This run uses the ASAP7 PDK with modified .lib files. The gates' delay, capacitance and power values were changed, so the results differ from those of the original ASAP7. The other PDK files (.lef, .gds, wire RC) are unchanged.

===== src/rtl/mac_tx_pkg.sv =====
// Shared types and constants for the MAC TX frame arbiter.
package mac_tx_pkg;

  // MAC byte interface
  localparam int DATA_W = 8;

  // Default timing / statistics parameters
  localparam int DEF_GAP_CYCLES = 16;
  localparam int DEF_TIMEOUT    = 255;
  localparam int DEF_CNT_W      = 16;

  // Source indices
  localparam logic SRC_IQ   = 1'b0;
  localparam logic SRC_CTRL = 1'b1;

  // Arbiter states
  typedef logic [1:0] arb_state_t;
  localparam arb_state_t ST_IDLE  = 2'd0;
  localparam arb_state_t ST_GRANT = 2'd1;
  localparam arb_state_t ST_GAP   = 2'd2;

  // One MAC beat, excluding the write strobe
  typedef struct packed {
    logic [DATA_W-1:0] data;
    logic              sop;
    logic              eop;
    logic              err;
  } mac_beat_t;

  // Round-robin pick: a lone requester wins; on a tie the source that was
  // not served last wins.
  function automatic logic rr_pick(input logic req0, input logic req1,
                                   input logic last);
    if (req0 && req1) return ~last;
    return req1;
  endfunction

endpackage


===== src/rtl/mac_tx_watchdog.sv =====
// Stall watchdog for the granted source. Counts eligible cycles with no
// granted beat; expire_o fires on the cycle that would complete TIMEOUT such
// cycles, so the abort beat is registered on that same edge. A beat on the
// same cycle (clear_i) always wins over expiry.
module mac_tx_watchdog
  import mac_tx_pkg::*;
#(
  parameter int TIMEOUT = DEF_TIMEOUT
) (
  input  logic clk,
  input  logic rst_n,
  input  logic clear_i,
  input  logic eligible_i,
  output logic expire_o
);

  localparam int WD_W = (TIMEOUT > 1) ? $clog2(TIMEOUT) : 1;
  localparam logic [WD_W-1:0] WD_LAST = WD_W'(TIMEOUT - 1);

  logic [WD_W-1:0] wd_q, wd_d;

  assign expire_o = eligible_i & ~clear_i & (wd_q == WD_LAST);

  // Next count: clear on a beat or outside GRANT, advance on eligible cycles
  always_comb begin
    wd_d = wd_q;
    if (clear_i || expire_o) begin
      wd_d = '0;
    end else if (eligible_i) begin
      wd_d = wd_q + 1'b1;
    end
  end

  // Counter register
  always_ff @(posedge clk or negedge rst_n) begin
    if (!rst_n) begin
      wd_q <= '0;
    end else begin
      wd_q <= wd_d;
    end
  end

endmodule


===== src/rtl/mac_tx_arbiter.sv =====
// Frame-granular round-robin arbiter sharing the MAC TX byte interface
// between the IQ packetizer (source 0) and the control/ARP generator
// (source 1). Registered outputs, inter-frame gap, and a stall watchdog that
// terminates a wedged frame with an err beat.
//
// state | meaning
// IDLE  | no grant; pending requests are evaluated here only
// GRANT | one source owns the MAC; its beats are forwarded with latency 1
// GAP   | post-frame idle, GAP_CYCLES cycles, no grants, tx_wren=0
module mac_tx_arbiter
  import mac_tx_pkg::*;
#(
  parameter int GAP_CYCLES = DEF_GAP_CYCLES,
  parameter int TIMEOUT    = DEF_TIMEOUT,
  parameter int CNT_W      = DEF_CNT_W
) (
  input  logic              clk,
  input  logic              rst_n,
  // source 0: IQ packetizer
  input  logic              s0_req_i,
  input  logic [DATA_W-1:0] s0_data_i,
  input  logic              s0_sop_i,
  input  logic              s0_eop_i,
  input  logic              s0_err_i,
  input  logic              s0_wren_i,
  output logic              s0_gnt_o,
  output logic              s0_rdy_o,
  // source 1: control/ARP generator
  input  logic              s1_req_i,
  input  logic [DATA_W-1:0] s1_data_i,
  input  logic              s1_sop_i,
  input  logic              s1_eop_i,
  input  logic              s1_err_i,
  input  logic              s1_wren_i,
  output logic              s1_gnt_o,
  output logic              s1_rdy_o,
  // MAC side
  output logic [DATA_W-1:0] tx_data_o,
  output logic              tx_sop_o,
  output logic              tx_eop_o,
  output logic              tx_err_o,
  output logic              tx_wren_o,
  input  logic              tx_rdy_i,
  input  logic              tx_a_full_i,
  // statistics
  output logic [CNT_W-1:0]  s0_frames_o,
  output logic [CNT_W-1:0]  s1_frames_o,
  output logic [CNT_W-1:0]  abort_cnt_o
);

  localparam int GAP_W = (GAP_CYCLES > 1) ? $clog2(GAP_CYCLES + 1) : 1;
  localparam logic [GAP_W-1:0] GAP_LOAD = GAP_W'(GAP_CYCLES);
  // With no gap configured a finished or aborted frame returns straight to IDLE
  localparam arb_state_t ST_AFTER = (GAP_CYCLES == 0) ? ST_IDLE : ST_GAP;

  arb_state_t       state_q, state_d;
  logic             last_q, last_d;
  logic             s0_gnt_q, s0_gnt_d;
  logic             s1_gnt_q, s1_gnt_d;
  logic             tx_wren_q, tx_wren_d;
  mac_beat_t        tx_beat_q, tx_beat_d;
  logic [GAP_W-1:0] gap_q, gap_d;
  logic [CNT_W-1:0] s0_frames_q, s0_frames_d;
  logic [CNT_W-1:0] s1_frames_q, s1_frames_d;
  logic [CNT_W-1:0] abort_cnt_q, abort_cnt_d;

  mac_beat_t s0_beat, s1_beat, g_beat;
  logic      in_grant;
  logic      g_wren;
  logic      mac_ok;
  logic      wd_clear;
  logic      wd_eligible;
  logic      wd_expire;
  logic      sel;

  assign s0_beat  = '{data: s0_data_i, sop: s0_sop_i, eop: s0_eop_i, err: s0_err_i};
  assign s1_beat  = '{data: s1_data_i, sop: s1_sop_i, eop: s1_eop_i, err: s1_err_i};
  assign g_beat   = s1_gnt_q ? s1_beat : s0_beat;
  assign in_grant = (state_q == ST_GRANT);
  assign g_wren   = in_grant & ((s0_gnt_q & s0_wren_i) | (s1_gnt_q & s1_wren_i));
  assign mac_ok   = tx_rdy_i & ~tx_a_full_i;

  // Backpressure holds the watchdog rather than advancing it
  assign wd_clear    = ~in_grant | g_wren;
  assign wd_eligible = in_grant & mac_ok & ~g_wren;

  mac_tx_watchdog #(
    .TIMEOUT (TIMEOUT)
  ) u_watchdog (
    .clk        (clk),
    .rst_n      (rst_n),
    .clear_i    (wd_clear),
    .eligible_i (wd_eligible),
    .expire_o   (wd_expire)
  );

  // Arbitration, forwarding, gap timing and statistics next-state
  always_comb begin
    state_d     = state_q;
    last_d      = last_q;
    s0_gnt_d    = s0_gnt_q;
    s1_gnt_d    = s1_gnt_q;
    tx_wren_d   = 1'b0;
    tx_beat_d   = '0;
    gap_d       = gap_q;
    s0_frames_d = s0_frames_q;
    s1_frames_d = s1_frames_q;
    abort_cnt_d = abort_cnt_q;
    sel         = rr_pick(s0_req_i, s1_req_i, last_q);

    case (state_q)
      ST_IDLE: begin
        if (s0_req_i || s1_req_i) begin
          last_d   = sel;
          s0_gnt_d = (sel == SRC_IQ);
          s1_gnt_d = (sel == SRC_CTRL);
          state_d  = ST_GRANT;
        end
      end

      ST_GRANT: begin
        if (g_wren) begin
          tx_wren_d = 1'b1;
          tx_beat_d = g_beat;
          if (g_beat.eop) begin
            s0_gnt_d = 1'b0;
            s1_gnt_d = 1'b0;
            if (s1_gnt_q) s1_frames_d = s1_frames_q + 1'b1;
            else          s0_frames_d = s0_frames_q + 1'b1;
            gap_d   = GAP_LOAD;
            state_d = ST_AFTER;
          end
        end else if (wd_expire) begin
          tx_wren_d = 1'b1;
          tx_beat_d = '{data: '0, sop: 1'b0, eop: 1'b1, err: 1'b1};
          s0_gnt_d  = 1'b0;
          s1_gnt_d  = 1'b0;
          if (abort_cnt_q != '1) abort_cnt_d = abort_cnt_q + 1'b1;
          gap_d   = GAP_LOAD;
          state_d = ST_AFTER;
        end
      end

      ST_GAP: begin
        // The counter reaching zero ends the gap, so GAP lasts GAP_CYCLES
        // cycles and the IDLE decision cycle brings spacing to GAP_CYCLES+1.
        gap_d = gap_q - 1'b1;
        if (gap_q <= GAP_W'(1)) begin
          gap_d   = '0;
          state_d = ST_IDLE;
        end
      end

      default: begin
        s0_gnt_d = 1'b0;
        s1_gnt_d = 1'b0;
        state_d  = ST_IDLE;
      end
    endcase
  end

  // State and registered outputs
  always_ff @(posedge clk or negedge rst_n) begin
    if (!rst_n) begin
      state_q     <= ST_IDLE;
      last_q      <= SRC_CTRL;
      s0_gnt_q    <= 1'b0;
      s1_gnt_q    <= 1'b0;
      tx_wren_q   <= 1'b0;
      tx_beat_q   <= '0;
      gap_q       <= '0;
      s0_frames_q <= '0;
      s1_frames_q <= '0;
      abort_cnt_q <= '0;
    end else begin
      state_q     <= state_d;
      last_q      <= last_d;
      s0_gnt_q    <= s0_gnt_d;
      s1_gnt_q    <= s1_gnt_d;
      tx_wren_q   <= tx_wren_d;
      tx_beat_q   <= tx_beat_d;
      gap_q       <= gap_d;
      s0_frames_q <= s0_frames_d;
      s1_frames_q <= s1_frames_d;
      abort_cnt_q <= abort_cnt_d;
    end
  end

  assign s0_gnt_o    = s0_gnt_q;
  assign s1_gnt_o    = s1_gnt_q;
  assign s0_rdy_o    = s0_gnt_q & mac_ok;
  assign s1_rdy_o    = s1_gnt_q & mac_ok;
  assign tx_wren_o   = tx_wren_q;
  assign tx_data_o   = tx_beat_q.data;
  assign tx_sop_o    = tx_beat_q.sop;
  assign tx_eop_o    = tx_beat_q.eop;
  assign tx_err_o    = tx_beat_q.err;
  assign s0_frames_o = s0_frames_q;
  assign s1_frames_o = s1_frames_q;
  assign abort_cnt_o = abort_cnt_q;

endmodule


===== config.mk =====
export PLATFORM = asap7
export DESIGN_NAME = mac_tx_arbiter
export DESIGN_NICKNAME = d
export VERILOG_FILES = /design/src/rtl/mac_tx_pkg.sv /design/src/rtl/mac_tx_watchdog.sv /design/src/rtl/mac_tx_arbiter.sv
export SDC_FILE = /design/constraint.sdc
export NUM_CORES = 1
export LEC_CHECK = 0
export BUFFER_PORTS_ARGS = -buffer_cell BUFx2_ASAP7_75t_R
export CORE_UTILIZATION = 56
export CORNER = TC
export CTS_CLUSTER_SIZE = 10
export DETAILED_ROUTE_END_ITERATION = 7
export HOLD_SLACK_MARGIN = 3.0
export PLACE_DENSITY = 0.82
export SYNTH_ARGS = -nofsm -noshare
export SYNTH_HDL_FRONTEND = slang
export SYNTH_SLANG_ARGS = --single-unit
export TC_NLDM_LIB_FILES = /design/modified/asap7sc7p5t_AO_RVT_TT_nldm_211120.lib /design/modified/asap7sc7p5t_INVBUF_RVT_TT_nldm_220122.lib /design/modified/asap7sc7p5t_OA_RVT_TT_nldm_211120.lib /design/modified/asap7sc7p5t_SIMPLE_RVT_TT_nldm_211120.lib /design/modified/asap7sc7p5t_SEQ_RVT_TT_nldm_220123.lib
export TNS_END_PERCENT = 1

===== constraint.sdc =====
# times in ps, capacitances in fF
create_clock -name clk -period 333 [get_ports clk]
set_input_delay 16.65 -clock clk [delete_from_list [all_inputs] [get_ports clk]]
set_output_delay 16.65 -clock clk [all_outputs]
set_load 1 [all_outputs]

===== asap7_excerpts/config.mk =====
# Excerpt of asap7/config.mk
# A value set with ?= is a default, which the design's own settings replace.
export DONT_USE_CELLS          = *x1p*_ASAP7* *xp*_ASAP7*
export DONT_USE_CELLS          += SDF* ICG*
export IO_PLACER_H             ?= M4
export IO_PLACER_V             ?= M5
export MIN_ROUTING_LAYER       ?= M2
export MIN_CLK_ROUTING_LAYER   ?= M4
export MAX_ROUTING_LAYER       ?= M7

===== asap7_excerpts/tech.lef =====
# Excerpt of asap7/lef/asap7_tech_1x_201209.lef
LAYER M1
  TYPE ROUTING ;
  DIRECTION VERTICAL ;
  PITCH 0.036 ;
  WIDTH 0.018 ;
END M1
LAYER M2
  TYPE ROUTING ;
  DIRECTION HORIZONTAL ;
  WIDTH 0.018 ;
  PITCH 0.045 0.036 ;
END M2
LAYER M3
  TYPE ROUTING ;
  DIRECTION VERTICAL ;
  PITCH 0.036 ;
  WIDTH 0.018 ;
END M3
LAYER M4
  TYPE ROUTING ;
  DIRECTION HORIZONTAL ;
  PITCH 0.048 ;
  WIDTH 0.024 ;
END M4
LAYER M5
  TYPE ROUTING ;
  DIRECTION VERTICAL ;
  PITCH 0.048 ;
  WIDTH 0.024 ;
END M5
LAYER M6
  TYPE ROUTING ;
  DIRECTION HORIZONTAL ;
  PITCH 0.064 ;
  WIDTH 0.032 ;
END M6
LAYER M7
  TYPE ROUTING ;
  DIRECTION VERTICAL ;
  PITCH 0.064 ;
  WIDTH 0.032 ;
  TYPE ROUTING ;
  DIRECTION VERTICAL ;
END M7
# Excerpt of asap7/lef/asap7sc7p5t_28_R_1x_220121a.lef
SITE asap7sc7p5t
  CLASS CORE ;
  SIZE 0.054 BY 0.270 ;
END asap7sc7p5t

===== asap7_excerpts/setRC.tcl =====
# Excerpt of asap7/setRC.tcl
# Resistance in kohm and capacitance in fF, per um of wire. Final timing uses extracted values instead.
set_layer_rc -layer M2 -resistance 4.62311E-02 -capacitance 1.84542E-01
set_layer_rc -layer M3 -resistance 3.63251E-02 -capacitance 1.53955E-01
set_layer_rc -layer M4 -resistance 2.03083E-02 -capacitance 1.89434E-01
set_layer_rc -layer M5 -resistance 1.93005E-02 -capacitance 1.71593E-01
set_layer_rc -layer M6 -resistance 1.18619E-02 -capacitance 1.76146E-01
set_layer_rc -layer M7 -resistance 1.25311E-02 -capacitance 1.47030E-01
set_wire_rc -signal -resistance 3.23151E-02 -capacitance 1.73323E-01
set_wire_rc -clock -resistance 5.13971E-02 -capacitance 1.44549E-01

===== asap7_excerpts/modified/cells.lib =====
/* Modified .lib (not the original ASAP7 values) */
/* Excerpt of the modified library that the flow read. Cells: for some kinds of gate, the type with
   the most total area after synthesis of run 1. It also covers part of the worst setup path after
   layout of run 1. Some of that path's arcs have their delay table, with only the index points near
   the path's slews and loads. Where several tables fit an arc's edges, the slowest sets its delay;
   tables that set no delay on this path are left out. The other tables are samples, cut to their
   first index points. Units and nominal conditions, the same in each file, are given once.
   Everything else is left out. */
/* /design/modified/asap7sc7p5t_AO_RVT_TT_nldm_211120.lib (modified) */
library (asap7sc7p5t_AO_RVT_TT_nldm_211120) {
  delay_model : table_lookup;
  capacitive_load_unit (1,ff);
  leakage_power_unit : "1pW";
  time_unit : "1ps";
  voltage_unit : "1V";
  input_threshold_pct_fall : 50;
  input_threshold_pct_rise : 50;
  nom_voltage : 0.7;
  output_threshold_pct_fall : 50;
  output_threshold_pct_rise : 50;
  slew_lower_threshold_pct_fall : 10;
  slew_lower_threshold_pct_rise : 10;
  slew_upper_threshold_pct_fall : 90;
  slew_upper_threshold_pct_rise : 90;
  lu_table_template (delay_template_7x7_x1) {
    variable_1 : input_net_transition;
    variable_2 : total_output_net_capacitance;
  }
  cell (AO21x1_ASAP7_75t_R) {
    area : 0.08748;
    leakage_power () {
      value : 111.626;
    }
    pin (Y) {
      direction : output;
      function : "(A1 * A2) + (B)";
      timing () {
        related_pin : "A1";
        timing_sense : positive_unate;
        timing_type : combinational;
        cell_rise (delay_template_7x7_x1) {
          index_1 ("5, 10");
          index_2 ("0.72, 1.44");
          values ( \
            "13.2945, 15.9039", \
            "14.1779, 16.786" \
          );
        }
      }
    }
    pin (A1) {
      direction : input;
      capacitance : 0.539344;
      rise_capacitance : 0.539344;
      fall_capacitance : 0.531055;
    }
    pin (A2) {
      direction : input;
      capacitance : 0.552919;
      rise_capacitance : 0.552919;
      fall_capacitance : 0.552522;
    }
    pin (B) {
      direction : input;
      capacitance : 0.553615;
      rise_capacitance : 0.547575;
      fall_capacitance : 0.553615;
    }
  }
}
/* /design/modified/asap7sc7p5t_INVBUF_RVT_TT_nldm_220122.lib (modified) */
library (asap7sc7p5t_INVBUF_RVT_TT_nldm_211120) {
  lu_table_template (delay_template_7x7_x1) {
    variable_1 : input_net_transition;
    variable_2 : total_output_net_capacitance;
  }
  power_lut_template (power_template_7x7_x1) {
    variable_1 : input_transition_time;
    variable_2 : total_output_net_capacitance;
  }
  cell (BUFx2_ASAP7_75t_R) {
    area : 0.0729;
    leakage_power () {
      value : 70.9415;
    }
    pin (Y) {
      direction : output;
      function : "A";
      timing () {
        related_pin : "A";
        timing_sense : positive_unate;
        timing_type : combinational;
        cell_rise (delay_template_7x7_x1) {
          index_1 ("5, 10");
          index_2 ("1.44, 2.88");
          values ( \
            "19.0244, 22.7491", \
            "21.0214, 24.6679" \
          );
        }
      }
    }
    pin (A) {
      direction : input;
      capacitance : 0.523593;
      rise_capacitance : 0.523593;
      fall_capacitance : 0.523545;
    }
  }
  cell (INVx1_ASAP7_75t_R) {
    area : 0.04374;
    leakage_power () {
      value : 35.8112;
    }
    pin (Y) {
      direction : output;
      function : "!A";
      timing () {
        related_pin : "A";
        timing_sense : negative_unate;
        timing_type : combinational;
        cell_rise (delay_template_7x7_x1) {
          index_1 ("5, 10");
          index_2 ("0.72, 1.44");
          values ( \
            "6.07829, 8.6603", \
            "7.65544, 10.222" \
          );
        }
      }
      internal_power () {
        related_pin : "A";
        rise_power (power_template_7x7_x1) {
          index_1 ("5, 10, 20");
          index_2 ("0.72, 1.44");
          values ( \
            "0.0620038, 0.0636261", \
            "0.0592809, 0.0608114", \
            "0.0583262, 0.0592936" \
          );
        }
      }
    }
    pin (A) {
      direction : input;
      capacitance : 0.725316;
      rise_capacitance : 0.725316;
      fall_capacitance : 0.724987;
    }
  }
}
/* /design/modified/asap7sc7p5t_OA_RVT_TT_nldm_211120.lib (modified) */
library (asap7sc7p5t_OA_RVT_TT_nldm_211120) {
  lu_table_template (delay_template_7x7_x1) {
    variable_1 : input_net_transition;
    variable_2 : total_output_net_capacitance;
  }
  cell (OAI21x1_ASAP7_75t_R) {
    area : 0.11664;
    leakage_power () {
      value : 78.4476;
    }
    pin (Y) {
      direction : output;
      function : "(!A1 * !A2) + (!B)";
      timing () {
        related_pin : "A1";
        timing_sense : negative_unate;
        timing_type : combinational;
        cell_rise (delay_template_7x7_x1) {
          index_1 ("5, 10");
          index_2 ("0.72, 1.44, 2.88");
          values ( \
            "10.2283, 13.0496, 18.6488", \
            "11.7301, 14.5797, 20.2143" \
          );
        }
      }
    }
    pin (A1) {
      direction : input;
      capacitance : 0.990036;
      rise_capacitance : 0.990036;
      fall_capacitance : 0.976375;
    }
    pin (A2) {
      direction : input;
      capacitance : 0.847722;
      rise_capacitance : 0.847722;
      fall_capacitance : 0.847656;
    }
    pin (B) {
      direction : input;
      capacitance : 1.11311;
      rise_capacitance : 1.11121;
      fall_capacitance : 1.11311;
    }
  }
}
/* /design/modified/asap7sc7p5t_SIMPLE_RVT_TT_nldm_211120.lib (modified) */
library (asap7sc7p5t_SIMPLE_RVT_TT_nldm_211120) {
  lu_table_template (delay_template_7x7_x1) {
    variable_1 : input_net_transition;
    variable_2 : total_output_net_capacitance;
  }
  power_lut_template (power_template_7x7_x1) {
    variable_1 : input_transition_time;
    variable_2 : total_output_net_capacitance;
  }
  cell (AND2x2_ASAP7_75t_R) {
    area : 0.08748;
    leakage_power () {
      value : 95.863;
    }
    pin (Y) {
      direction : output;
      function : "(A * B)";
      timing () {
        related_pin : "A";
        timing_sense : positive_unate;
        timing_type : combinational;
        cell_rise (delay_template_7x7_x1) {
          index_1 ("5, 10");
          index_2 ("1.44, 2.88");
          values ( \
            "17.0708, 20.2186", \
            "18.1349, 21.2732" \
          );
        }
      }
    }
    pin (A) {
      direction : input;
      capacitance : 0.555825;
      rise_capacitance : 0.555825;
      fall_capacitance : 0.540618;
    }
    pin (B) {
      direction : input;
      capacitance : 0.60527;
      rise_capacitance : 0.604929;
      fall_capacitance : 0.60527;
    }
  }
  cell (NAND2x1_ASAP7_75t_R) {
    area : 0.08748;
    leakage_power () {
      value : 63.8648;
    }
    pin (Y) {
      direction : output;
      function : "(!A) + (!B)";
      timing () {
        related_pin : "A";
        timing_sense : negative_unate;
        timing_type : combinational;
        cell_rise (delay_template_7x7_x1) {
          index_1 ("5, 10, 20");
          index_2 ("0.72, 1.44, 2.88");
          values ( \
            "9.96202, 12.8076, 18.3579", \
            "11.6088, 14.5478, 20.0796", \
            "15.1207, 18.0043, 23.6046" \
          );
        }
      }
    }
    pin (A) {
      direction : input;
      capacitance : 0.92087;
      rise_capacitance : 0.92087;
      fall_capacitance : 0.887193;
    }
    pin (B) {
      direction : input;
      capacitance : 0.921008;
      rise_capacitance : 0.919624;
      fall_capacitance : 0.921008;
    }
  }
  cell (NOR2x1_ASAP7_75t_R) {
    area : 0.08748;
    leakage_power () {
      value : 42.6727;
    }
    pin (Y) {
      direction : output;
      function : "(!A * !B)";
      timing () {
        related_pin : "A";
        timing_sense : negative_unate;
        timing_type : combinational;
        cell_rise (delay_template_7x7_x1) {
          index_1 ("5, 10");
          index_2 ("0.72, 1.44");
          values ( \
            "9.21118, 11.9957", \
            "10.7035, 13.51" \
          );
        }
      }
    }
    pin (A) {
      direction : input;
      capacitance : 1.08147;
      rise_capacitance : 1.04084;
      fall_capacitance : 1.08147;
    }
    pin (B) {
      direction : input;
      capacitance : 1.09855;
      rise_capacitance : 1.09855;
      fall_capacitance : 1.09589;
    }
  }
  cell (OR2x6_ASAP7_75t_R) {
    area : 0.17496;
    pin (Y) {
      direction : output;
      function : "(A) + (B)";
      timing () {
        related_pin : "B";
        timing_sense : positive_unate;
        timing_type : combinational;
        cell_fall (delay_template_7x7_x1) {
          index_1 ("20, 40");
          index_2 ("2.88, 5.76, 11.52");
          values ( \
            "32.7082, 35.835, 40.8557", \
            "38.1266, 41.2669, 46.2949" \
          );
        }
      }
    }
    pin (A) {
      direction : input;
      capacitance : 0.854078;
      rise_capacitance : 0.854078;
      fall_capacitance : 0.853558;
    }
    pin (B) {
      direction : input;
      capacitance : 0.842453;
      rise_capacitance : 0.823864;
      fall_capacitance : 0.842453;
    }
  }
  cell (OR3x1_ASAP7_75t_R) {
    area : 0.08748;
    leakage_power () {
      value : 89.8957;
    }
    pin (Y) {
      direction : output;
      function : "(A) + (B) + (C)";
    }
    pin (A) {
      direction : input;
      capacitance : 0.496868;
      rise_capacitance : 0.496868;
      fall_capacitance : 0.495106;
    }
    pin (B) {
      direction : input;
      capacitance : 0.464572;
      rise_capacitance : 0.455064;
      fall_capacitance : 0.464572;
    }
    pin (C) {
      direction : input;
      capacitance : 0.464812;
      rise_capacitance : 0.454417;
      fall_capacitance : 0.464812;
    }
  }
  cell (OR3x2_ASAP7_75t_R) {
    area : 0.10206;
    pin (Y) {
      direction : output;
      function : "(A) + (B) + (C)";
      timing () {
        related_pin : "A";
        timing_sense : positive_unate;
        timing_type : combinational;
        cell_fall (delay_template_7x7_x1) {
          index_1 ("10, 20, 40, 80");
          index_2 ("1.44, 2.88, 5.76");
          values ( \
            "37.1394, 41.7013, 48.9859", \
            "39.9946, 44.5519, 51.8411", \
            "46.724, 51.2607, 58.5361", \
            "57.755, 62.4098, 69.8878" \
          );
        }
      }
    }
    pin (A) {
      direction : input;
      capacitance : 0.496826;
      rise_capacitance : 0.496826;
      fall_capacitance : 0.496202;
    }
    pin (B) {
      direction : input;
      capacitance : 0.462934;
      rise_capacitance : 0.453382;
      fall_capacitance : 0.462934;
    }
    pin (C) {
      direction : input;
      capacitance : 0.487595;
      rise_capacitance : 0.477872;
      fall_capacitance : 0.487595;
    }
  }
  cell (OR4x2_ASAP7_75t_R) {
    area : 0.11664;
    pin (Y) {
      direction : output;
      function : "(A) + (B) + (C) + (D)";
      timing () {
        related_pin : "C";
        timing_sense : positive_unate;
        timing_type : combinational;
        cell_fall (delay_template_7x7_x1) {
          index_1 ("10, 20");
          index_2 ("11.52, 23.04");
          values ( \
            "76.9441, 99.6875", \
            "79.1616, 101.907" \
          );
        }
      }
    }
    pin (A) {
      direction : input;
      capacitance : 0.499172;
      rise_capacitance : 0.499172;
      fall_capacitance : 0.498319;
    }
    pin (B) {
      direction : input;
      capacitance : 0.463325;
      rise_capacitance : 0.453481;
      fall_capacitance : 0.463325;
    }
    pin (C) {
      direction : input;
      capacitance : 0.460592;
      rise_capacitance : 0.451034;
      fall_capacitance : 0.460592;
    }
    pin (D) {
      direction : input;
      capacitance : 0.47522;
      rise_capacitance : 0.464885;
      fall_capacitance : 0.47522;
    }
  }
  cell (OR5x1_ASAP7_75t_R) {
    area : 0.11664;
    pin (Y) {
      direction : output;
      function : "(A) + (B) + (C) + (D) + (E)";
      timing () {
        related_pin : "D";
        timing_sense : positive_unate;
        timing_type : combinational;
        cell_fall (delay_template_7x7_x1) {
          index_1 ("40, 80, 160");
          index_2 ("0.72, 1.44");
          values ( \
            "56.5357, 61.5286", \
            "62.54, 67.6623", \
            "71.1088, 76.4398" \
          );
        }
      }
    }
    pin (A) {
      direction : input;
      capacitance : 0.433995;
      rise_capacitance : 0.433995;
      fall_capacitance : 0.432849;
    }
    pin (B) {
      direction : input;
      capacitance : 0.39452;
      rise_capacitance : 0.384851;
      fall_capacitance : 0.39452;
    }
    pin (C) {
      direction : input;
      capacitance : 0.393125;
      rise_capacitance : 0.383179;
      fall_capacitance : 0.393125;
    }
    pin (D) {
      direction : input;
      capacitance : 0.393654;
      rise_capacitance : 0.383914;
      fall_capacitance : 0.393654;
    }
    pin (E) {
      direction : input;
      capacitance : 0.424993;
      rise_capacitance : 0.414548;
      fall_capacitance : 0.424993;
    }
  }
  cell (TIEHIx1_ASAP7_75t_R) {
    area : 0.04374;
    leakage_power () {
      value : 0.464721;
    }
    pin (H) {
      direction : output;
      function : "1";
    }
  }
  cell (XNOR2x2_ASAP7_75t_R) {
    area : 0.16038;
    leakage_power () {
      value : 149.018;
    }
    pin (Y) {
      direction : output;
      function : "(A * B) + (!A * !B)";
      timing () {
        related_pin : "B";
        timing_sense : negative_unate;
        timing_type : combinational;
        when : "!A";
        cell_rise (delay_template_7x7_x1) {
          index_1 ("20, 40");
          index_2 ("1.44, 2.88, 5.76");
          values ( \
            "28.1411, 30.9836, 36.1516", \
            "32.3953, 35.2352, 40.4011" \
          );
        }
      }
      internal_power () {
        related_pin : "B";
        when : "!A";
        rise_power (power_template_7x7_x1) {
          index_1 ("5, 10, 20");
          index_2 ("1.44, 2.88");
          values ( \
            "0.416237, 0.4229", \
            "0.412872, 0.419258", \
            "0.407917, 0.414303" \
          );
        }
      }
    }
    pin (A) {
      direction : input;
      capacitance : 1.21582;
      rise_capacitance : 1.21049;
      fall_capacitance : 1.21582;
    }
    pin (B) {
      direction : input;
      capacitance : 1.17544;
      rise_capacitance : 1.17544;
      fall_capacitance : 1.04471;
    }
  }
}
/* /design/modified/asap7sc7p5t_SEQ_RVT_TT_nldm_220123.lib (modified) */
library (asap7sc7p5t_SEQ_RVT_TT_nldm_220123) {
  lu_table_template (delay_template_7x7) {
    variable_1 : input_net_transition;
    variable_2 : total_output_net_capacitance;
  }
  power_lut_template (passive_power_template_7x1) {
    variable_1 : input_transition_time;
  }
  cell (DFFASRHQNx1_ASAP7_75t_R) {
    area : 0.37908;
    leakage_power () {
      value : 262.585;
    }
    pin (QN) {
      direction : output;
      function : "IQN";
      timing () {
        related_pin : "CLK";
        timing_sense : non_unate;
        timing_type : rising_edge;
        cell_fall (delay_template_7x7) {
          index_1 ("20, 40");
          index_2 ("1.44, 2.88, 5.76, 11.52");
          values ( \
            "42.3553, 48.4452, 57.4443, 71.9305", \
            "46.1509, 52.2425, 61.2443, 75.7408" \
          );
        }
      }
    }
    pin (CLK) {
      direction : input;
      capacitance : 0.435125;
      rise_capacitance : 0.435125;
      fall_capacitance : 0.43343;
      internal_power () {
        when : "(!D * !RESETN * !SETN * !QN)";
        rise_power (passive_power_template_7x1) {
          index_1 ("5, 10, 20");
          values ( \
            "0.216281, 0.213927, 0.209975" \
          );
        }
      }
    }
    pin (D) {
      direction : input;
      capacitance : 0.527978;
      rise_capacitance : 0.527978;
      fall_capacitance : 0.52523;
    }
    pin (RESETN) {
      direction : input;
      capacitance : 0.695403;
      rise_capacitance : 0.695403;
      fall_capacitance : 0.693085;
    }
    pin (SETN) {
      direction : input;
      capacitance : 1.01468;
      rise_capacitance : 1.01261;
      fall_capacitance : 1.01468;
    }
    ff (IQN,IQNN) {
      clear : "!SETN";
      clocked_on : "CLK";
      next_state : "!D";
      preset : "!RESETN";
    }
  }
}

Results with the modified .lib:
The excerpt's cells in the synthesized netlist of run 1
{ "synth_cell_usage": {"columns": ["lib_cell", "n", "total_area_um2"], "rows": [
  ["DFFASRHQNx1", 78, 29.568],
  ["XNOR2x2", 36, 5.774],
  ["INVx1", 78, 3.412],
  ["AND2x2", 26, 2.274],
  ["OR3x1", 26, 2.274],
  ["OR5x1", 13, 1.516],
  ["OAI21x1", 12, 1.400],
  ["AO21x1", 15, 1.312],
  ["BUFx2", 13, 0.948],
  ["NAND2x1", 9, 0.787],
  ["NOR2x1", 5, 0.437],
  ["OR2x6", 1, 0.175],
  ["OR4x2", 1, 0.117],
  ["OR3x2", 1, 0.102],
  ["TIEHIx1", 1, 0.044],
  ["types not in the excerpt (24)", 96, 11.533],
  ["all cells", 411, 61.673]
]} }

Cell delays on the worst setup path of the routed design of run 1
Extracted parasitics: loads include the wires, and delays are computed at the effective capacitance, not at the whole load.
{ "layout_launch": {"path_kind": "flip-flop to flip-flop", "launch_clk_at_ps": 72.7} }
{ "layout_path_arcs": {"columns": ["lib_cell", "pins", "edge_in_out", "wire_delay_in_ps", "in_slew_ps", "fanout", "load_cap_fF", "arc_delay_ps", "out_arrival_ps"], "rows": [
  ["DFFASRHQNx1", "CLK to QN", "rise to fall", 0.0, 40.0, 4, 3.45, 53.9, 126.6],
  ["OR3x2", "A to Y", "fall to fall", 0.2, 28.7, 5, 4.23, 50.6, 177.4],
  ["OR2x6", "B to Y", "fall to fall", 0.6, 27.8, 5, 3.24, 35.1, 213.1],
  ["OR4x2", "C to Y", "fall to fall", 0.5, 13.3, 17, 13.02, 78.6, 292.2],
  ["OR5x1", "D to Y", "fall to fall", 4.4, 68.2, 1, 1.15, 63.8, 360.3],
  ["XNOR2x2", "B to Y", "fall to rise", 0.1, 21.9, 1, 0.62, 26.9, 387.4]
]} }
{ "layout_capture": {"arrival_time_ps": 387.4, "required_time_ps": 394.1, "path_slack_ps": 6.7} }

Results with the modified .lib:
==> results of run 1 <==
## power breakdown
| group | switching [W] | total (W) | internal (W) | leakage, nW |
|---|---|---|---|---|
| Combinational | 0.000172 | 0.000289 | 0.000117 | 28.5 |
| Sequential | 0.0000297 | 0.000222 | 0.000192 | 11.1 |
| Clock | 0.0000904 | 0.000125 | 0.0000344 | 0.782 |
| Total | 0.000292 | 0.000636 | 0.000344 | 40.4 |
## critical path, cell delays in order, from the launching register on
cell,delay (ps)
DFFASRHQNx1,54
OR3x2,51
OR2x6,35
OR4x2,79
OR5x1,64
XNOR2x2,27
## flip-flops by register name, summed over array words and instances (netlist names), 2 cells and up
| register | count |
|---|---|
| gap_q | 5 |
| s1_frames_o | 16 |
| u_watchdog.wd_q | 8 |
| tx_data_o | 8 |
| s0_frames_o | 16 |
| state_q | 2 |
| abort_cnt_o | 16 |
## stage by stage
step	instance area (um2)	hold WS [ps]	utilization [%]	cells
floorplan	65.0	-1.22	-	488
global placement	73.1	39.9	68.4	646
detailed placement	73.1	41.0	68.4	646
CTS	77.5	3.91	72.5	704
global route	78.0	3.10	72.9	710
finish	78.0	6.94	72.9	710
## metal layers
layer  wire length, um  share of wire (%)
M7                   0                  0
M6                   0                  0
M5                  46                3.7
M4                 163                 13
M3                 589                 48
M2                 428                 35
## logic make-up after synthesis
logic type | after synthesis
buffers and inverters | 94
other | 1
AO/OA/AOI/OAI | 61
flip-flops | 78
XOR/XNOR | 40
AND/OR/NAND/NOR | 137
## area by class of cell
cell class / count / area share [%]
well taps: 76 / 2.84
clock buffers: 13 / 1.48
tie cells: 78 / 4.38
clock inverters: 3 / 0.262
flip-flops and latches: 78 / 37.9
multi-input cells: 238 / 35.0
inverters: 78 / 4.38
repair buffers: 146 / 13.7
## worst min-delay path by stage
stage                         start                          to  slack (ps)
4_1_cts                    s0_eop_i        gap_q[2]$_DFFE_PN0P_           4
5_1_grt                s0_data_i[5]      tx_data_o[5]$_DFF_PN0_           3
2_1_floorplan                 rst_n          last_q$_DFFE_PN1P_          -1
3_5_place_dp   s0_gnt_o$_DFFE_PN0P_        s0_gnt_o$_DFFE_PN0P_          41
3_3_place_gp                  rst_n  s1_frames_o[7]$_DFFE_PN0P_          40
6_report               s0_data_i[5]      tx_data_o[5]$_DFF_PN0_           7
## timing repair
item | in CTS | in global routing
endpoints found under the hold margin | 30 | 6
hold buffers | 42 | 6
gates resized for setup | 0 | 0
## cell usage in the layout, fill, tap and decap left out, types with 2 or more instances in the layout
cell         count
OA211x2          6
OR4x1           21
BUFx8            2
BUFx3            5
BUFx2          152
OAI22x1          2
AND4x1           3
OR3x1           26
AOI221x1         3
OA31x2           3
NOR2x1           5
OR2x2            9
XNOR2x2         36
AND2x2          26
OA21x2           4
DFFASRHQNx1     78
AND3x1          17
OR5x1           13
TIEHIx1         78
XNOR2x1          3
NAND2x1          9
AOI21x1          6
INVx3            2
OAI21x1         12
AO221x1          2
INVx1           78
AO22x1           3
AO31x2           3
AO21x1          15
==> metrics.txt, run 1 <==
Final setup viols 0; HP Class in2reg; CTS root buf BUFx2; CP required 394 ps; Worst Path Max Fanout 17; GRT M2 Usage 21.9%; largest net degree at the start of global routing 42; startpoint types flip-flop; synth cell count leaders DFFASRHQNx1 (78), INVx1 (78), XNOR2x2 (36); FMAX 3.06 GHz; IO Port Bufs 93; nets 659; Sum Neg Setup Slack 0 ps; Seq cells post-synth 78; RSZ-0062 raised after global routing no; arrival time at the worst endpoint 387 ps; worst setup path startpoint u_watchdog.wd_q[1]$_DFFE_PN0P_; final global-route overflow total 0; Final Hold Fails 0; fraction of layout cells with a size suffix above 1 40.5%; CTS Buf Count 9; Routed Antenna Nets 0; DRT Pass-1 Iters 3; Compound-Gate Fraction of Synth Area 12.6%; DRT iter0 DRCs 79; die area 156 um2; H-tree Lvls 3; worst skew pair latency 73 ps; FF+latch area 29.6 um2; Wirelength per Cell 1.73 um; multi-input logic area 27.3 um2; Worst-path clk slew 40 ps; Mapped Cells 411; diode count 0; Static Leak 40.4 nW; Worst R2R Path Depth 5; crit share post-route 98.0%; Setup crit end kind flip-flop; postcts setup bufs 0; Worst-Margin Slew 136 ps; total number of vias 4573; crit path time final 326 ps; row count 38; most common flop cell mapped by yosys DFFASRHQNx1; Post-synth ARST share 100%; critical path class reg2reg; total power 0.000636 W; YS warnings 1; Routed WL 1.23 mm; status complete, no violations; core area 107 um2; Reg2Reg Setup Slack 7 ps; first-pass GRT wire length 1.97 mm; Synth top area share 47.9%; PnR worst setup slack 6.70 ps; XOR/XNOR Fraction of Synth Area 10.5%; Seq/Total Area, Yosys 47.9%; hold path depth 5; # IOs 94; pre-CTS WS 16.7 ps; Initial Utilization 57.7%; Die Width 12.5 um; Post-DP HPWL 891 um; worst r2r dst abort_cnt_o[3]$_DFFE_PN0P_; All-Layer GR Usage 9.76%; CTS sink cnt 78; M3 Usage GRT 19.3%; grt M4 use 3.40%; Routability Congestion 0.610; # DRC 0; Area contributors post-synth DFFASRHQNx1 (48%), XNOR2x2 (9.4%), INVx1 (5.5%); Fill cells 519; CTS tree done; Max Cap Viol 0; Die Span Y 12.5 um; relative slew slack 57.5%; largest family of logic cells by synthesized area simple AND/OR/NAND/NOR gates; grt peak-use layer M2; Adder-Cell Fraction of Synth Area 0%; Synth area leader DFFASRHQNx1; worst r2r src u_watchdog.wd_q[1]$_DFFE_PN0P_; synthesized area 61.7 um2; Final Skew 6.92 ps; clk buf depth 2; worst vdd ir 3970 uV; area growth from synthesis to layout 26.4%; Slew Viols, Final 0; Unique masters post-synth 39; PwrDens 8150 mW/mm2; Mapped Avg Cell Area 0.150 um2; end of the critical path abort_cnt_o[3]$_DFFE_PN0P_; simple-gate share of the synthesized area 21.2%; Vias/cell 6.44; vias in the first global route 4320
No activity file was read; power rests on OpenSTA's default activity.
==> run 2: changes to the inputs <==
--- a/config.mk
+++ b/config.mk
@@ -11,7 +11,7 @@
 export CTS_CLUSTER_SIZE = 10
 export DETAILED_ROUTE_END_ITERATION = 7
 export HOLD_SLACK_MARGIN = 3.0
-export PLACE_DENSITY = 0.82
+export PLACE_DENSITY = 0.81
 export SYNTH_ARGS = -nofsm -noshare
 export SYNTH_HDL_FRONTEND = slang
 export SYNTH_SLANG_ARGS = --single-unit
Results with the modified .lib:
==> metrics.txt, run 2 (same netlist as run 1, synthesis figures left out) <==
Placed Area 73.2 um2 (about the same); Crit path max-delay family simple AND/OR/NAND/NOR gates; Post-DP HPWL 848 um (-4.7%); Routed Antenna Nets 0 (unchanged); most frequent cells in the layout BUFx2 (152), INVx1 (78), DFFASRHQNx1 (78), TIEHIx1 (78), XNOR2x2 (36); worst vdd ir 3900 uV (-1.8%); diode count 0 (unchanged); nets 661 (+0.30%); CTS tree done; Worst-path clk slew 41 ps (about the same); Worst Path Max Fanout 17 (unchanged); CP required 394 ps (about the same); Slew Viols, Final 0 (unchanged); startpoint types flip-flop; post_cts resized 0 (unchanged); DRT M2 WL 406 um (-5.1%); crit path time final 322 ps (-4.52 ps); Fill cells 546 (+5.2%); WP buf/inv 0 (unchanged); FF+latch area 29.6 um2 (unchanged); Setup crit end kind flip-flop; Max Cap Viol 0 (unchanged); DRT Pass-1 Iters 4 (+1); Sum Neg Setup Slack 0 ps (unchanged); total number of vias 4538 (-0.77%); final global-route overflow total 0 (unchanged); Worst path most repeated cell OR5x1; Worst-Margin Slew 147 ps (+10.8 ps); Static Leak 40.4 nW (about the same); Routability Congestion 0.576 (-5.6%); area growth from synthesis to layout 26.4% (about the same); CTS Buf Count 9 (unchanged); CTS sink cnt 78 (unchanged); H-tree Lvls 3 (unchanged); arrival time at the worst endpoint 383 ps (-4 ps); post-route cell area 78.0 um2 (about the same); FMAX 3.11 GHz (+1.4%); core area 107 um2 (unchanged); worst skew pair latency 73 ps (about the same); CTS root buf BUFx2; Initial Utilization 57.7% (unchanged); PwrDens 8000 mW/mm2 (-1.8%); DRT iter0 DRCs 142 (+80%); # DRC 0 (unchanged); HP Class in2reg; Routed WL 1.20 mm (-2.7%); relative slew slack 54.1% (-3.4 points); M3 wire length 599 um (+1.7%); RSZ-0062 raised after global routing no; crit share post-route 96.6% (-1.4 points); M4 wire length 146 um (-10%); status complete, no violations; vias in the first global route 4295 (-0.58%); Non-Filler Instances 711 (+0.14%); clk buf depth 2 (unchanged); All-Layer GR Usage 9.60% (-0.16 points); Wirelength per Cell 1.68 um (-2.8%); Vias/cell 6.38 (-0.90%); Final Hold Fails 0 (unchanged); die area 156 um2 (unchanged); critical path class reg2reg; Worst path slowest cell OR4x2; Final setup viols 0 (unchanged); multi-input logic area 27.3 um2 (unchanged); Die Width 12.5 um (unchanged); row count 38 (unchanged); # IOs 94 (unchanged); Final Skew 7.28 ps (+0.357 ps); CP max stage delay 80 ps (about the same); commonest non-fill, non-tap cell in the layout BUFx2; fraction of layout cells with a size suffix above 1 40.6% (+0.094 points); Die Span Y 12.5 um (unchanged); largest net degree at the start of global routing 79 (+88%); worst-path cell chain OR2x2, OR5x1, OR4x2, OR5x1, XNOR2x2; Placed Cells 646 (unchanged); postcts setup bufs 0 (unchanged); IO Port Bufs 93 (unchanged); first-pass GRT wire length 1.94 mm (-1.4%)
run 2: cell types whose count changed in the layout (fill, tap and decap cells not counted), sizes merged:
cell / delta
BUF: -1
INV: +2
run 2: cell type report:
type	instances	area share [%]
Tap cell	76	2.84
Clock buffer	10	1.07
Timing Repair Buffer	148	14.0
Clock inverter	5	0.393
Multi-Input combinational cell	238	35.0
Tie cell	78	4.38
Sequential cell	78	37.9
Inverter	78	4.38
run 2: per-stage QoR:
step / setup slack, ps / hold slack [ps] / util (%) / power (W)
2_1_floorplan: 45.8 / -1.22 / - / 0.000438
3_3_place_gp: 25.8 / 40.0 / 68.4 / 0.000490
3_5_place_dp: 19.6 / 40.6 / 68.4 / 0.000495
4_1_cts: 12.7 / 3.09 / 72.3 / 0.000623
5_1_grt: 5.84 / 4.15 / 72.9 / 0.000653
6_report: 11.2 / 9.08 / 72.9 / 0.000624
run 2: what timing repair did:
action / 4_1_cts / 5_1_grt
hold buffers: 41 / 9
endpoints found under the setup margin: 0 / 0
endpoints found under the hold margin: 93 / 9
run 2: worst register-to-register path, delay by kind of cell (launching register included):
family / cells / stage delay [ps]
xor+xnor: 1 / 27
flops: 1 / 50
simple gates: 4 / 232
run 2: per-layer routing:
| layer | up-vias | global-route usage (%) | share of wire (%) |
|---|---|---|---|
| M2 | 2473 | 20.3 | 34 |
| M6 | 0 | 0 | 0 |
| M1 | 1727 | - | - |
| M5 | 0 | 3.19 | 3.6 |
| M7 | - | 0 | 0 |
| M3 | 290 | 19.8 | 50 |
| M4 | 48 | 3.93 | 12 |
run 2: power by group:
part	leakage [nW]	total [W]	switching, W	internal [W]
registers	11.1	0.000220	0.0000281	0.000192
clock network	0.640	0.000115	0.0000899	0.0000253
logic	28.7	0.000288	0.000170	0.000118
run 2: final timing paths:
path	start	to	cells after the start	slack (ps)
max in group asynchronous	rst_n	last_q$_DFFE_PN1P_	4	257
worst min-delay path	s0_err_i	tx_err_o$_DFF_PN0_	5	9
worst min register to register	gap_q[4]$_DFFE_PN0P_	gap_q[4]$_DFFE_PN0P_	1	40
worst max-delay path	u_watchdog.wd_q[5]$_DFFE_PN0P_	abort_cnt_o[3]$_DFFE_PN0P_	5	11
min in group asynchronous	rst_n	s1_frames_o[10]$_DFFE_PN0P_	4	17
worst max register to register	u_watchdog.wd_q[5]$_DFFE_PN0P_	abort_cnt_o[3]$_DFFE_PN0P_	5	11
